`config.mk`:
```
export PLATFORM = ihp-sg13g2
export DESIGN_NAME = vending_seq_ctrl
export DESIGN_NICKNAME = d
export VERILOG_FILES = /design/src/rtl/vending_pkg.sv /design/src/rtl/change_dispenser.sv /design/src/rtl/vending_seq_ctrl.sv
export SDC_FILE = /design/constraint.sdc
export NUM_CORES = 1
export LEC_CHECK = 0
export BUFFER_PORTS_ARGS = -buffer_cell sg13g2_buf_2
export CELL_PAD_IN_SITES_DETAIL_PLACEMENT = 0
export CELL_PAD_IN_SITES_GLOBAL_PLACEMENT = 1
export CORE_ASPECT_RATIO = 1.25
export CORE_UTILIZATION = 46
export DETAILED_ROUTE_END_ITERATION = 12
export GPL_ROUTABILITY_DRIVEN = 0
export GPL_TIMING_DRIVEN = 0
export PLACE_DENSITY = 0.93
export SYNTH_ARGS = -nofsm -noshare
export SYNTH_HDL_FRONTEND = slang
export SYNTH_SLANG_ARGS = --single-unit
```
`constraint.sdc`:
```
create_clock -name clk -period 2.2 [get_ports clk]
set_clock_uncertainty 0.2 [all_clocks]
set_input_delay 0.44 -clock clk [delete_from_list [all_inputs] [get_ports clk]]
set_output_delay 0.44 -clock clk [all_outputs]
set_load 0.005 [all_outputs]
```
`src/rtl/vending_pkg.sv`:
```
// Shared constants for the vending machine sequencer: state codes,
// coin denominations and default product prices.
package vending_pkg;

  // State encodings kept as plain 3-bit constants so the debug port maps
  // directly onto existing logic-analyser decodes.
  localparam logic [2:0] S_IDLE    = 3'd0;
  localparam logic [2:0] S_COLLECT = 3'd1;
  localparam logic [2:0] S_SETTLE  = 3'd2;
  localparam logic [2:0] S_VEND    = 3'd3;
  localparam logic [2:0] S_CHANGE  = 3'd4;
  localparam logic [2:0] S_CLEAR   = 3'd5;

  // Coin denominations available in the hopper, largest first.
  localparam logic [3:0] COIN_10 = 4'd10;
  localparam logic [3:0] COIN_5  = 4'd5;
  localparam logic [3:0] COIN_2  = 4'd2;
  localparam logic [3:0] COIN_1  = 4'd1;

  // Default product prices in currency units.
  localparam int PRICE_0_DEF = 7;
  localparam int PRICE_1_DEF = 12;
  localparam int PRICE_2_DEF = 15;
  localparam int PRICE_3_DEF = 20;

endpackage

```
`src/rtl/change_dispenser.sv`:
```
// Pays out an amount one coin at a time, always choosing the largest coin
// that still fits, over a valid/ack handshake with the coin hopper.
module change_dispenser
  import vending_pkg::*;
#(
  parameter int CASH_W = 7
) (
  input  logic              clk,
  input  logic              rst,
  input  logic              start,
  input  logic [CASH_W-1:0] amount_in,
  input  logic              coin_ack,
  output logic              coin_valid,
  output logic [3:0]        coin_val,
  output logic              done
);

  logic [CASH_W-1:0] amount;
  logic              active;
  logic [3:0]        coin_sel;

  // Greedy selection: largest denomination not exceeding what is still owed.
  // NOTE: every signal assigned in a combinational block gets a default
  // first, so no path leaves it holding a value and no latch is inferred.
  always_comb begin
    coin_sel = COIN_1;
    if (amount >= CASH_W'(COIN_10))     coin_sel = COIN_10;
    else if (amount >= CASH_W'(COIN_5)) coin_sel = COIN_5;
    else if (amount >= CASH_W'(COIN_2)) coin_sel = COIN_2;
  end

  // The coin offered is derived from the held amount, so it cannot move
  // until the hopper acknowledges it.
  assign coin_valid = active && (amount != '0);
  assign coin_val   = coin_valid ? coin_sel : 4'd0;
  assign done       = active && (amount == '0);

  // Amount register: load on start, deduct one coin per acknowledged transfer.
  // NOTE: state registers use non-blocking assignments so every flop samples
  // the pre-edge values, independent of statement order.
  always_ff @(posedge clk or posedge rst) begin
    if (rst) begin
      amount <= '0;
      active <= 1'b0;
    end else if (start) begin
      amount <= amount_in;
      active <= 1'b1;
    end else if (done) begin
      active <= 1'b0;
    end else if (coin_valid && coin_ack) begin
      amount <= amount - CASH_W'(coin_sel);
    end
  end

endmodule

```
`src/rtl/vending_seq_ctrl.sv`:
```
// Top-level vending sequencer: product selection, cash collection with
// cancel/timeout/wrap refund, settle window for late notes, dispense
// handshake and change payout through change_dispenser.
module vending_seq_ctrl
  import vending_pkg::*;
#(
  parameter int CASH_W  = 7,
  parameter int PRICE_0 = PRICE_0_DEF,
  parameter int PRICE_1 = PRICE_1_DEF,
  parameter int PRICE_2 = PRICE_2_DEF,
  parameter int PRICE_3 = PRICE_3_DEF,
  parameter int TIMEOUT = 1000
) (
  input  logic              clk,
  input  logic              rst,
  input  logic              sel_valid,
  input  logic [1:0]        sel_id,
  input  logic              cancel,
  input  logic [CASH_W-1:0] cash,
  output logic              acc_en,
  output logic              acc_clr,
  output logic              disp_valid,
  input  logic              disp_ack,
  output logic [1:0]        disp_id,
  output logic              coin_valid,
  input  logic              coin_ack,
  output logic [3:0]        coin_val,
  output logic              busy,
  output logic [2:0]        state
);

  // Idle counter only needs to reach TIMEOUT-1.
  localparam int TO_W = (TIMEOUT > 1) ? $clog2(TIMEOUT) : 1;

  logic [2:0]        state_next;
  logic [1:0]        prod;
  logic [CASH_W-1:0] price;
  logic [CASH_W-1:0] sel_price;
  logic [CASH_W-1:0] pay_amt;
  logic [CASH_W-1:0] cash_prev;
  logic [TO_W-1:0]   idle_cnt;
  logic              settle_cnt;
  logic              cash_changed;
  logic              cash_wrapped;
  logic              timeout;
  logic              chg_start;
  logic [CASH_W-1:0] chg_amount;
  logic              chg_done;

  assign cash_changed = (cash != cash_prev);
  assign cash_wrapped = (cash < cash_prev);
  assign timeout      = (TIMEOUT != 0) && !cash_changed &&
                        (idle_cnt == TO_W'(TIMEOUT - 1));

  // Price lookup for the product being selected.
  always_comb begin
    case (sel_id)
      2'd0:    sel_price = CASH_W'(PRICE_0);
      2'd1:    sel_price = CASH_W'(PRICE_1);
      2'd2:    sel_price = CASH_W'(PRICE_2);
      default: sel_price = CASH_W'(PRICE_3);
    endcase
  end

  // Next-state logic; also launches the payout with the amount owed.
  always_comb begin
    state_next = state;
    chg_start  = 1'b0;
    chg_amount = pay_amt;
    case (state)
      S_IDLE:
        if (sel_valid) state_next = S_COLLECT;
      S_COLLECT:
        // Cancel, timeout and accumulator wrap all refund and beat a met price.
        if (cancel || timeout || cash_wrapped) begin
          if (cash == '0) begin
            state_next = S_CLEAR;
          end else begin
            state_next = S_CHANGE;
            chg_start  = 1'b1;
            chg_amount = cash;
          end
        end else if (cash >= price) begin
          state_next = S_SETTLE;
        end
      S_SETTLE:
        if (settle_cnt) state_next = S_VEND;
      S_VEND:
        if (disp_ack) begin
          if (pay_amt == '0) begin
            state_next = S_CLEAR;
          end else begin
            state_next = S_CHANGE;
            chg_start  = 1'b1;
          end
        end
      S_CHANGE:
        if (chg_done) state_next = S_CLEAR;
      S_CLEAR:
        state_next = S_IDLE;
      default:
        state_next = S_IDLE;
    endcase
  end

  // State, latched transaction data, settle and timeout counters.
  // NOTE: every register, including the latched transaction data, is cleared
  // by reset so no stale product or amount survives into the next sale.
  always_ff @(posedge clk or posedge rst) begin
    if (rst) begin
      state      <= S_IDLE;
      acc_clr    <= 1'b0;
      prod       <= 2'd0;
      price      <= '0;
      pay_amt    <= '0;
      cash_prev  <= '0;
      idle_cnt   <= '0;
      settle_cnt <= 1'b0;
    end else begin
      state      <= state_next;
      acc_clr    <= (state_next == S_CLEAR);
      cash_prev  <= cash;
      settle_cnt <= (state == S_SETTLE) && !settle_cnt;
      if (state == S_IDLE && sel_valid) begin
        prod  <= sel_id;
        price <= sel_price;
      end
      // Second settle cycle: late notes have landed, take the excess.
      if (state == S_SETTLE && settle_cnt)
        pay_amt <= (cash >= price) ? (cash - price) : '0;
      if (state == S_COLLECT && !cash_changed && TIMEOUT != 0)
        idle_cnt <= idle_cnt + TO_W'(1);
      else
        idle_cnt <= '0;
    end
  end

  assign acc_en     = (state == S_COLLECT);
  assign disp_valid = (state == S_VEND);
  assign disp_id    = disp_valid ? prod : 2'd0;
  assign busy       = (state != S_IDLE);

  change_dispenser #(
    .CASH_W (CASH_W)
  ) u_change (
    .clk        (clk),
    .rst        (rst),
    .start      (chg_start),
    .amount_in  (chg_amount),
    .coin_ack   (coin_ack),
    .coin_valid (coin_valid),
    .coin_val   (coin_val),
    .done       (chg_done)
  );

endmodule
```
After elaboration in Yosys (flattened, before gate mapping). Index checks and enable logic that the tools add are counted.

Register bits after elaboration: 46. Input port bits: 15. Output and inout bits: 14.

Add/sub/neg operators: 3. Order comparisons: 5. Equality and inequality tests: 10. Mux-type cells: 30. Reductions and logical operators: 22.

Operator list (number): 2-to-1 mux 7 bit (7); logical NOT 7 bit (3); 2-to-1 mux 3 bit (6); one-hot mux 3 bit (5 select lines) (1); one-hot mux 5 bit (3 select lines) (1); 2-to-1 mux 4 bit (3); adder 10 x 1 -> 10 bit (second input constant) (1); == test 10 bit (second input constant) (1); 2-to-1 mux 10 bit (1); logical AND 1 bit (8); 2-to-1 mux 1 bit (8); >= comparator 7 x 2 -> 1 bit (second input constant) (1); >= comparator 7 x 3 -> 1 bit (second input constant) (1); >= comparator 7 x 4 -> 1 bit (second input constant) (1); >= comparator 7 bit (1); < comparator 7 bit (1); inequality test 7 bit (1); nonzero test 7 bit (1); subtractor 7 x 4 -> 7 bit (1); subtractor 7 bit (1); == test 3 x 2 -> 1 bit (second input constant) (2); == test 3 bit (second input constant) (2); 2-to-1 mux 2 bit (2); nonzero test 2 bit (2); 11 further kinds (13).

Longest topological paths before layout. Gate-level depths: netlist of the first run.

Depth in word-level cells: 9. Depth in mapped cells: 10. Gate-level depth less buffers: 9.

Hierarchy. Synthesis of the first run repeated with hierarchy kept, for this count alone.

Cell total of the unflattened synthesis: 301. Area, all modules: 4592.1 um^2.

By module, submodules not included: vending_seq_ctrl (instances 1, cells each 222, area an instance 3503.5 um^2); change_dispenser (instances 1, cells each 79, area an instance 1088.6 um^2).

Least setup slack after synthesis of the first run. OpenSTA, ideal clock, no wires.

Kind: input to register. Start: input cash[5]. End: register u_change.amount[0]. Library setup time: 0.121 ns. Arrival: 1.473 ns. Data required time: 1.879 ns. Slack: 0.406 ns. Stages: 8. Buffers on the path: 0. Path through: nor2b_2 > o21ai_1 > and2_1 > a221oi_1 > a21oi_2 > nor2_2 > a22oi_1 > or3_1.

Longest elaborated chain between the ends: 9. Elaborated cells on any way between the ends: 17. Classes of those cells: 1 x order compare; 2 x eq/ne; 7 x mux; 7 x reduce/logical.

RTL lines: start, declared (RTL line vending_seq_ctrl.sv:19) `input logic [CASH_W-1:0] cash,`; branches (longest 9 deep; another with < comparator 7 bit); end signal, assigned (RTL line change_dispenser.sv:46) `amount <= amount_in;`; end signal, assigned (RTL line change_dispenser.sv:51) `amount <= amount - CASH_W'(coin_sel);`; end, declared (RTL line change_dispenser.sv:18) `logic [CASH_W-1:0] amount;`.

Parallel ways; which one is timed is not known. A chain may end at the register's enable or synchronous reset.

Final worst setup path of the first run.
Start: input cash[4]. End: register u_change.amount[1].

The elaborated chain is that of the path after synthesis.

==> results by group, run 1 <==
Worst setup path
  • Critical path buffer and inverter count: 4
  • CP required: 2.12 ns
  • Cell-by-cell trace of the critical path: buf_2 > buf_1 > nand2b_1 > nand3_1 > nor3_1 > a221oi_1 > buf_2 > a21oi_2 > buf_1 > or2_1 > a22oi_1 > or3_1
  • Arrival time of the worst setup path: 1.88 ns
  • Highest cell delay on the worst timing path: 0.17 ns
  • Sort of element at the start of the critical path: input port
  • Cell family contributing the most delay on the critical path: simple AND/OR/NAND/NOR gates
  • Maximum fanout along the worst path: 8
  • Start-to-end type of the worst setup path: input port to flip-flop
  • Highest-delay cell along the critical path: sg13g2_buf_1
  • Kind of end point of the critical path: flip-flop

GRT
  • Largest net degree at the start of global routing: 9
  • Global-route usage over all layers: 6.29%
  • Vias in the first global route: 2200
  • Grt total ovfl: 0
  • Antenna violations before repair: 0
  • Wire length of the first global-routing pass: 12.8 mm

Clock network
  • Resize count post-CTS: 0
  • Post CTS Setup Buffer Count: 0
  • Buffer type at the clock tree root: sg13g2_buf_4
  • Count of clock tree sinks: 43
  • TritonCTS clock tree: done
  • Max Buffers Root-to-Sink: 2
  • Clk Latency, worst-skew pair: 0.23 ns
  • Post-CTS clock slew at the launch and capture registers of the worst setup and hold paths: 0.05 ns
  • Number of buffers created by CTS: 9
  • Post-cts hold buffer count: 0
  • H-tree levels: 3

STA
  • Setup repair after global routing missed its margin: no
  • Slew @ Worst Pin: 0.357 ns
  • Max-fanout violation count: 0
  • Worst slew margin relative to its limit: 85.8%
  • Setup violation total in the final timing report: 0
  • Worst hold-check slack: 0.0539 ns
  • Final worst path period need: 1.96 ns
  • Final count of pins violating max slew: 0
  • Post-layout worst setup margin: 0.235 ns
  • Final critical-path share of the clock period: 89.3%
  • FMAX: 509 MHz
  • Sum of negative setup slack: 0 ns
  • Final hold violation count: 0

Detailed routing
  • Vias after detailed routing: 2166
  • Post-route ant nets: 0
  • Starting DRC count in detailed routing: 91
  • DR DRC count: 0
  • Detailed-route wire length per cell: 21.9 um
  • First-pass iteration count of the detailed router: 4
  • Total Routed Length: 7.87 mm
  • Via density per instance: 6.02

Synth
  • Largest cells by area after synthesis: sg13g2_dfrbpq_1 (47%), sg13g2_nand2_1 (7.4%), sg13g2_nor2_1 (4.7%), sg13g2_xnor2_1 (4.5%), sg13g2_nand2b_1 (3.8%)
  • Leading register cell type out of synthesis: sg13g2_dfrbpq_1
  • Sequential share of the synthesized area: 46.6%
  • Number of synthesis warnings: 1
  • Gate count of the mapped netlist: 301
  • Mean instance size in the synthesized netlist: 15.0 sq um
  • Nets in the synthesized netlist: 316
  • Post-synthesis cell type count: 29
  • Register bit total from synthesis: 43
  • Post-synth top area share: 46.6%
  • Cell taking the most area after synthesis: sg13g2_dfrbpq_1
  • Synth cell count leaders: sg13g2_nand2_1 (46), sg13g2_dfrbpq_1 (43), sg13g2_nor2_1 (29), sg13g2_nand2b_1 (19)
  • Mapped cell area: 4520 sq um
  • Most frequently used cell type in the post-synthesis netlist: sg13g2_nand2_1

Finish
  • NumNets Final: 372
  • Share of the core filled with cells in the final layout: 54.1%
  • Fraction of final layout cells sized beyond drive strength 1: 11.7%
  • Layout overhead on the synthesized area: 11.9%
  • Antenna fix cells: 0

Pwr
  • Post-layout total power: 2.44 mW
  • Pwr/cell area: 482 nW/um^2
  • Cell leakage power: 283 nW
  • Maximum vdd drop: 4380 uV

Floorplanning
  • Core region area: 9350 sq um
  • Die height: 146 um
  • Tap cell instance count: 0
  • Overall die width: 124 um
  • Die Footprint: 18000 sq um
  • Initial standard-cell utilization of the core: 48.4%
  • Top Ports: 29
  • Number of placement rows: 28

Placed design
  • Port-buffer cells: 28
  • HPWL after detailed placement: 6.12 mm
  • Worst slack at placement: -0.119 ns

Worst hold path
  • Worst min-delay path category: flip-flop to flip-flop

Job
  • Count of maximum capacitance violations: 0

Outcome
  • Result of the run: finished clean
sequential cells by signal (all words and copies together) (netlist names):
signal,cells
price,4
pay_amt,7
idle_cnt,10
cash_prev,7
state,3
settle_cnt,1
u_change.amount,7
prod,2
acc_clr,1
u_change.active,1
worst reg2reg max path: cells and delay by family (launching register included):
kind            cells  stage delay (ns)
simple gates        4             0.75
buf+inv             3             0.38
compound gates      2             0.17
flops               1             0.19
cell type report:
type | instances | area, sq um
multi-input cells | 236 | 2280
fillers | 568 | 4290
flip-flops and latches | 43 | 2110
clock inverters | 5 | 27.2
plain buffers | 8 | 58.1
repair buffers | 45 | 379
inverters | 14 | 76.2
clock buffers | 9 | 131
per-stage QoR:
stage	std cells	cell area (sq um)
floorplan	301	4520
global placement	329	4780
detailed placement	344	4880
CTS	358	5040
global route	360	5060
finish	360	5060
cells by family after synthesis:
group / synth area share [%]
multiplexers: 1.20
AND/OR/NAND/NOR: 30.4
XOR/XNOR: 6.42
AO/OA/AOI/OAI: 12.4
flip-flops: 46.6
buffers and inverters: 2.97
where the power goes:
| part | internal (mW) | switching [mW] |
|---|---|---|
| Clock | 0.157 | 0.179 |
| Sequential | 1.31 | 0.103 |
| Combinational | 0.325 | 0.364 |
per-layer routing:
layer,wire length (um),GRT usage (%)
Metal5,4,0
Metal4,199,0
Metal3,3210,8.92
Metal2,4460,17.3
placed cells by master, fill, tap and decap left out:
cell type,instances
sg13g2_buf_4,9
sg13g2_or4_1,1
sg13g2_a22oi_1,8
sg13g2_buf_2,29
sg13g2_nor2b_1,1
sg13g2_buf_1,24
sg13g2_xor2_1,6
sg13g2_o21ai_1,16
sg13g2_nor2b_2,1
sg13g2_a221oi_1,2
sg13g2_nor4_1,3
sg13g2_mux2_1,3
sg13g2_nand2b_1,19
sg13g2_nand3b_1,4
sg13g2_or3_1,3
sg13g2_nor2_2,1
sg13g2_nor3_2,1
sg13g2_and2_1,13
sg13g2_nand3_1,12
sg13g2_inv_1,19
sg13g2_nand4_1,3
sg13g2_and3_1,4
sg13g2_nor2_1,29
sg13g2_xnor2_1,14
sg13g2_nor3_1,9
sg13g2_a21o_1,11
sg13g2_a21oi_1,16
sg13g2_dfrbpq_1,43
sg13g2_a21oi_2,1
sg13g2_nand2_1,46
sg13g2_or2_1,9
path summary, 6_finish.rpt:
| kind | startpoint | endpoint | slack, ns | cells past startpoint |
|---|---|---|---|---|
| worst max-delay path | cash[4] | u_change.amount[1] | 0.24 | 12 |
| worst min-delay path | settle_cnt | settle_cnt | 0.05 | 1 |
| worst max register to register | state[1] | u_change.amount[1] | 0.40 | 9 |
| worst min register to register | settle_cnt | settle_cnt | 0.05 | 1 |
| max in group asynchronous | rst | price[1] | 1.06 | 4 |
| min in group asynchronous | rst | pay_amt[5] | 0.37 | 3 |
Power figures use the tool's default switching activity.
==> inputs of run 2 (changes only) <==
- CORE_UTILIZATION: 46 -> 42
- PLACE_DENSITY: 0.93 -> 0.9
- clock period: 2.2 -> 1.8 ns (I/O delays scaled with it)
==> results by group, run 2 (synthesis results as in run 1) <==
Outcome
  • Result of the run: finished clean (unchanged)

Worst hold path
  • Start point of the worst hold path: cash[5] (was settle_cnt)
  • Worst min-delay path category: input port to flip-flop (was flip-flop to flip-flop)

GRT
  • Global-route usage over all layers: 5.94% (was 6.29%)
  • Antenna violations before repair: 0 (unchanged)
  • Metal4 track demand over resource in global routing: 0% (unchanged)
  • Vias in the first global route: 2208 (was 2200)
  • Metal3 Use GR: 8.71% (was 8.92%)
  • Largest net degree at the start of global routing: 9 (unchanged)
  • Grt total ovfl: 0 (unchanged)
  • Grt Metal2 use: 15.9% (was 17.3%)
  • Busiest layer in global routing: Metal2 (unchanged)
  • Wire length of the first global-routing pass: 12.9 mm (was 12.8 mm)

Finish
  • Register with the most flip-flops: idle_cnt (unchanged)
  • Antenna fix cells: 0 (unchanged)
  • Most frequent cells in the layout: sg13g2_nand2_1 (45), sg13g2_dfrbpq_1 (40), sg13g2_buf_2 (32) (was sg13g2_nand2_1 (46), sg13g2_dfrbpq_1 (43), sg13g2_nor2_1 (29), sg13g2_buf_2 (29), sg13g2_buf_1 (24))
  • NumNets Final: 378 (was 372)
  • Fraction of final layout cells sized beyond drive strength 1: 15.6% (was 11.7%)
  • Most common cell after layout, fill and taps aside: sg13g2_nand2_1 (unchanged)
  • Non-filler instance count after layout: 366 (was 360)
  • Layout overhead on the synthesized area: 14.4% (was 11.9%)
  • Number of flip-flops under the largest register name: 10 (unchanged)

Pwr
  • Pwr/cell area: 585 nW/um^2 (was 482 nW/um^2)
  • Cell leakage power: 348 nW (was 283 nW)
  • Maximum vdd drop: 3290 uV (was 4380 uV)

STA
  • Max-fanout violation count: 0 (unchanged)
  • Final worst path period need: 1.72 ns
  • Setup violation total in the final timing report: 0 (unchanged)
  • Post-layout worst setup margin: 0.0784 ns (was 0.235 ns)
  • Sum of negative setup slack: 0 ns (unchanged)
  • Slew @ Worst Pin: 0.316 ns (was 0.357 ns)
  • Final critical-path share of the clock period: 95.6%
  • Final count of pins violating max slew: 0 (unchanged)
  • Worst slew margin relative to its limit: 87.4% (was 85.8%)
  • Final hold violation count: 0 (unchanged)
  • FMAX: 581 MHz

Placed design
  • Worst slack at placement: -0.436 ns (was -0.119 ns)
  • Port-buffer cells: 28 (unchanged)
  • Placed Cells: 345 (was 344)
  • HPWL after detailed placement: 6.14 mm (was 6.12 mm)

Detailed routing
  • Post-route ant nets: 0 (unchanged)
  • DR DRC count: 0 (unchanged)
  • Detailed-route wire length per cell: 21.2 um (was 21.9 um)
  • Via density per instance: 5.81 (was 6.02)
  • Starting DRC count in detailed routing: 65 (was 91)
  • Total Routed Length: 7.77 mm (was 7.87 mm)
  • Vias after detailed routing: 2126 (was 2166)
  • First-pass iteration count of the detailed router: 4 (unchanged)

Worst setup path
  • Critical path buffer and inverter count: 4 (unchanged)
  • Worst flop-to-flop path startpoint: cash_prev[2] (was state[1])
  • Reg-to-Reg End: u_change.amount[0] (was u_change.amount[1])
  • Destination of the critical timing path: u_change.amount[0] (was u_change.amount[1])
  • Depth of the critical timing path with buffers and inverters included: 11 (was 12)
  • Highest cell delay on the worst timing path: 0.17 ns (about the same)
  • Register-to-Register Setup Slack: 0.12 ns (was 0.40 ns)
  • Arrival time of the worst setup path: 1.63 ns (was 1.88 ns)
  • Kind of end point of the critical path: flip-flop (unchanged)
  • Cell family contributing the most delay on the critical path: simple AND/OR/NAND/NOR gates (unchanged)
  • Maximum fanout along the worst path: 8 (unchanged)
  • Cell-by-cell trace of the critical path: buf_2 > buf_2 > nand2b_1 > nand3_1 > a221oi_1 > buf_2 > a21oi_2 > buf_8 > nor2_2 > a22oi_1 > or3_1 (was buf_2 > buf_1 > nand2b_1 > nand3_1 > nor3_1 > a221oi_1 > buf_2 > a21oi_2 > buf_1 > or2_1 > a22oi_1 > or3_1)
  • CP required: 1.71 ns (was 2.12 ns)
  • Start point of the critical path: cash[4] (unchanged)
  • Sort of element at the start of the critical path: input port (unchanged)
  • Start-to-end type of the worst setup path: input port to flip-flop (unchanged)
  • Most used cell along the critical path: sg13g2_buf_2
  • Highest-delay cell along the critical path: sg13g2_a221oi_1 (was sg13g2_buf_1)
  • Number of cells on the worst reg-to-reg path: 9 (unchanged)

Floorplanning
  • Die Footprint: 19300 sq um (was 18000 sq um)
  • Overall die width: 128 um (was 124 um)
  • Top Ports: 29 (unchanged)
  • Die height: 151 um (was 146 um)
  • Tap cell instance count: 0 (unchanged)
  • Core region area: 10500 sq um (was 9350 sq um)
  • Number of placement rows: 30 (was 28)
  • Initial standard-cell utilization of the core: 43.3% (was 48.4%)

Clock network
  • Buffer type at the clock tree root: sg13g2_buf_4 (unchanged)
  • Post-CTS clock slew at the launch and capture registers of the worst setup and hold paths: 0.04 ns (was 0.05 ns)
  • Count of clock tree sinks: 43 (unchanged)
  • H-tree levels: 3 (unchanged)
  • Number of buffers created by CTS: 9 (unchanged)
  • Max Buffers Root-to-Sink: 2 (unchanged)
  • Clk Latency, worst-skew pair: 0.23 ns (about the same)
  • TritonCTS clock tree: done (unchanged)

Job
  • Count of maximum capacitance violations: 0 (unchanged)
==> run 2: where the power goes <==
group,switching (mW),internal [mW],total (mW)
sequential,0.131,1.61,1.74
clock,0.214,0.192,0.406
combinational,0.455,0.430,0.885
==> run 2: worst min-delay path by stage <==
| stage | slack (ns) | to | cells after the start |
|---|---|---|---|
| after floorplan | 0.03 | settle_cnt | 1 |
| after global placement | 0.04 | settle_cnt | 1 |
| after detailed placement | 0.05 | settle_cnt | 1 |
| after CTS | 0.06 | cash_prev[3] | 1 |
| after global routing | 0.02 | cash_prev[5] | 1 |
| final | 0.05 | cash_prev[5] | 1 |
==> run 2: through the flow <==
step	hold slack (ns)	area [sq um]	utilization, %	power (mW)
5_1_grt	0.0190	5170	49.5	3.22
6_report	0.0475	5170	49.5	3.03
2_1_floorplan	0.0317	4520	-	2.31
3_3_place_gp	0.0413	4780	45.7	2.53
3_5_place_dp	0.0478	4890	46.8	2.58
4_1_cts	0.0593	5100	48.8	3.00
==> run 2: repair_timing <==
action / 4_1_cts / 5_1_grt
resized for setup: 5 / 12
setup buffers: 3 / 5
setup endpoints to repair: 9 / 11
pin swaps: 2 / 8
hold buffers: 0 / 0
==> run 2: worst register-to-register path, stage delays in order (launching register included) <==
cell and delay, ns:
sg13g2_dfrbpq_1 0.18, sg13g2_nand2b_1 0.11, sg13g2_nand2_1 0.06, sg13g2_a221oi_1 0.08
sg13g2_o21ai_1 0.30, sg13g2_a21oi_2 0.15, sg13g2_buf_8 0.11, sg13g2_nor2_2 0.14
sg13g2_a22oi_1 0.09, sg13g2_or3_1 0.17
==> run 2: layer usage <==
| layer | wire, um | vias up |
|---|---|---|
| Metal5 | 0 | - |
| Metal4 | 137 | 0 |
| Metal3 | 3090 | 40 |
| Metal2 | 4540 | 909 |
| Metal1 | - | 1177 |
==> run 2: area by class of cell <==
class                   instances  area (sq um)
fillers                       641          5280
clock inverters                 5          27.2
clock buffers                   9           131
multi-input cells             236          2320
plain buffers                   7          50.8
flip-flops and latches         43          2110
inverters                      14          76.2
repair buffers                 52           459
==> inputs of run 3 (changes only) <==
- CTS_CLUSTER_DIAMETER: unset -> 120
- MAX_ROUTING_LAYER: unset -> Metal4
- SKIP_LAST_GASP: unset -> 1
==> results by group, run 3 (synthesis results as in run 1) <==
Finish
  • Most common cell after layout, fill and taps aside: sg13g2_nand2_1 (unchanged)
  • Register with the most flip-flops: idle_cnt (unchanged)
  • Antenna fix cells: 0 (unchanged)
  • Most frequent cells in the layout: sg13g2_nand2_1 (45), sg13g2_dfrbpq_1 (40), sg13g2_buf_2 (32) (unchanged)
  • Layout overhead on the synthesized area: 14.4% (unchanged)
  • Fraction of final layout cells sized beyond drive strength 1: 15.6% (unchanged)
  • NumNets Final: 378 (unchanged)
  • Number of flip-flops under the largest register name: 10 (unchanged)
  • Non-filler instance count after layout: 366 (unchanged)

Floorplanning
  • Tap cell instance count: 0 (unchanged)
  • Number of placement rows: 30 (unchanged)
  • Die height: 151 um (unchanged)
  • Top Ports: 29 (unchanged)
  • Die Footprint: 19300 sq um (unchanged)
  • Overall die width: 128 um (unchanged)
  • Core region area: 10500 sq um (unchanged)
  • Initial standard-cell utilization of the core: 43.3% (unchanged)

Worst setup path
  • Arrival time of the worst setup path: 1.63 ns (about the same)
  • Kind of end point of the critical path: flip-flop (unchanged)
  • Maximum fanout along the worst path: 8 (unchanged)
  • Start-to-end type of the worst setup path: input port to flip-flop (unchanged)
  • CP required: 1.71 ns (about the same)
  • Sort of element at the start of the critical path: input port (unchanged)

Detailed routing
  • First-pass iteration count of the detailed router: 4 (unchanged)
  • Detailed-route wire length per cell: 21.2 um (unchanged)
  • Post-route ant nets: 0 (unchanged)
  • Total Routed Length: 7.77 mm (unchanged)
  • Vias after detailed routing: 2117 (was 2126)
  • Starting DRC count in detailed routing: 90 (was 65)
  • Via density per instance: 5.78 (was 5.81)
  • DR DRC count: 0 (unchanged)

STA
  • Final critical-path share of the clock period: 95.6% (about the same)
  • Worst slew margin relative to its limit: 87.5% (was 87.4%)
  • Final worst path period need: 1.72 ns (about the same)
  • Final hold violation count: 0 (unchanged)
  • Post-layout worst setup margin: 0.0799 ns (was 0.0784 ns)
  • Slew @ Worst Pin: 0.314 ns (was 0.316 ns)
  • Final count of pins violating max slew: 0 (unchanged)
  • FMAX: 581 MHz (about the same)
  • Max-fanout violation count: 0 (unchanged)
  • Sum of negative setup slack: 0 ns (unchanged)
  • Setup violation total in the final timing report: 0 (unchanged)

Pwr
  • Part of the power in registers: 57.4% (about the same)
  • Maximum vdd drop: 3310 uV (was 3290 uV)
  • Pwr/cell area: 586 nW/um^2 (was 585 nW/um^2)
  • Switching share of power: 26.5% (was 26.4%)
  • Post-layout total power: 3.03 mW (about the same)
  • Combinational fraction of design power: 29.2% (about the same)
  • Net switching power of the design: 0.801 mW (was 0.799 mW)
  • Power share of the clock group: 13.4% (about the same)
  • Internal power component: 2.23 mW (about the same)
  • Cell leakage power: 348 nW (unchanged)

Clock network
  • H-tree levels: 3 (unchanged)
  • Clk Latency, worst-skew pair: 0.23 ns (about the same)
  • TritonCTS clock tree: done (unchanged)
  • Number of buffers created by CTS: 9 (unchanged)
  • Buffer type at the clock tree root: sg13g2_buf_4 (unchanged)
  • Max Buffers Root-to-Sink: 2 (unchanged)
  • Post-CTS clock slew at the launch and capture registers of the worst setup and hold paths: 0.04 ns (about the same)
  • Post-cts hold buffer count: 0 (unchanged)
  • Count of clock tree sinks: 43 (unchanged)

Placed design
  • Worst slack at placement: -0.436 ns (unchanged)
  • Placed Cells: 345 (unchanged)
  • HPWL after detailed placement: 6.14 mm (unchanged)
  • Port-buffer cells: 28 (unchanged)

Job
  • Count of maximum capacitance violations: 0 (unchanged)

GRT
  • Grt total ovfl: 0 (unchanged)
  • Wire length of the first global-routing pass: 12.9 mm (about the same)
  • Largest net degree at the start of global routing: 9 (unchanged)
  • Global-route usage over all layers: 8.28% (was 5.94%)
  • Antenna violations before repair: 0 (unchanged)
  • Vias in the first global route: 2207 (was 2208)

Outcome
  • Result of the run: finished clean (unchanged)

Worst hold path
  • Worst min-delay path category: input port to flip-flop (unchanged)
==> run 3: cell counts in the layout (fill, tap and decap cells not counted) <==
No cell type changed its count.
==> run 3: cell type report <==
class	count	area, sq um
multi-input cells	236	2320
flip-flops and latches	43	2110
repair buffers	52	459
inverters	14	76.2
clock buffers	9	131
plain buffers	7	50.8
clock inverters	5	27.2
fillers	641	5280
==> run 3: power groups by stage <==
| stage | logic, mW | registers (mW) | clock network, mW |
|---|---|---|---|
| after global placement | 0.793 | 1.74 | 0 |
| after global routing | 1.00 | 1.76 | 0.459 |
| final | 0.885 | 1.74 | 0.407 |
| after floorplan | 0.607 | 1.71 | 0 |
| after detailed placement | 0.835 | 1.75 | 0 |
| after CTS | 0.857 | 1.73 | 0.418 |
==> run 3: per-stage QoR <==
step | instance area (sq um) | utilization [%] | hold slack (ns)
floorplan | 4520 | - | 0.0317
global placement | 4780 | 45.7 | 0.0413
detailed placement | 4890 | 46.8 | 0.0478
CTS | 5100 | 48.8 | 0.0593
global route | 5170 | 49.5 | 0.0186
finish | 5170 | 49.5 | 0.0477
==> run 3: final timing paths <==
kind | start | cells past startpoint | end | slack [ns]
setup / recovery | cash[4] | 11 | u_change.amount[0] | 0.08
max in group asynchronous | rst | 5 | pay_amt[0] | 0.65
setup reg to reg | cash_prev[2] | 9 | u_change.amount[0] | 0.13
min in group asynchronous | rst | 4 | settle_cnt | 0.42
hold reg to reg | settle_cnt | 1 | settle_cnt | 0.05
hold / removal | cash[5] | 1 | cash_prev[5] | 0.05
==> run 3: per-layer routing <==
metal | vias up | global-route usage [%] | wire length [um]
Metal1 | 1174 | - | -
Metal2 | 908 | 16.0 | 4530
Metal3 | 35 | 8.68 | 3090
Metal4 | 0 | 0 | 143
Metal5 | - | - | 0
==> run 3: critical path: stages <==
cell             delay [ns]
sg13g2_buf_2           0.06
sg13g2_buf_2           0.11
sg13g2_nand2b_1        0.09
sg13g2_nand3_1         0.12
sg13g2_a221oi_1        0.18
sg13g2_buf_2           0.14
sg13g2_a21oi_2         0.08
sg13g2_buf_8           0.11
sg13g2_nor2_2          0.14
sg13g2_a22oi_1         0.09
sg13g2_or3_1           0.16
==> run 3: timing repair <==
item,4_1_cts,5_1_grt
pin swaps,2,8
endpoints found under the setup margin,9,11
setup buffers,3,5
resized for setup,5,12
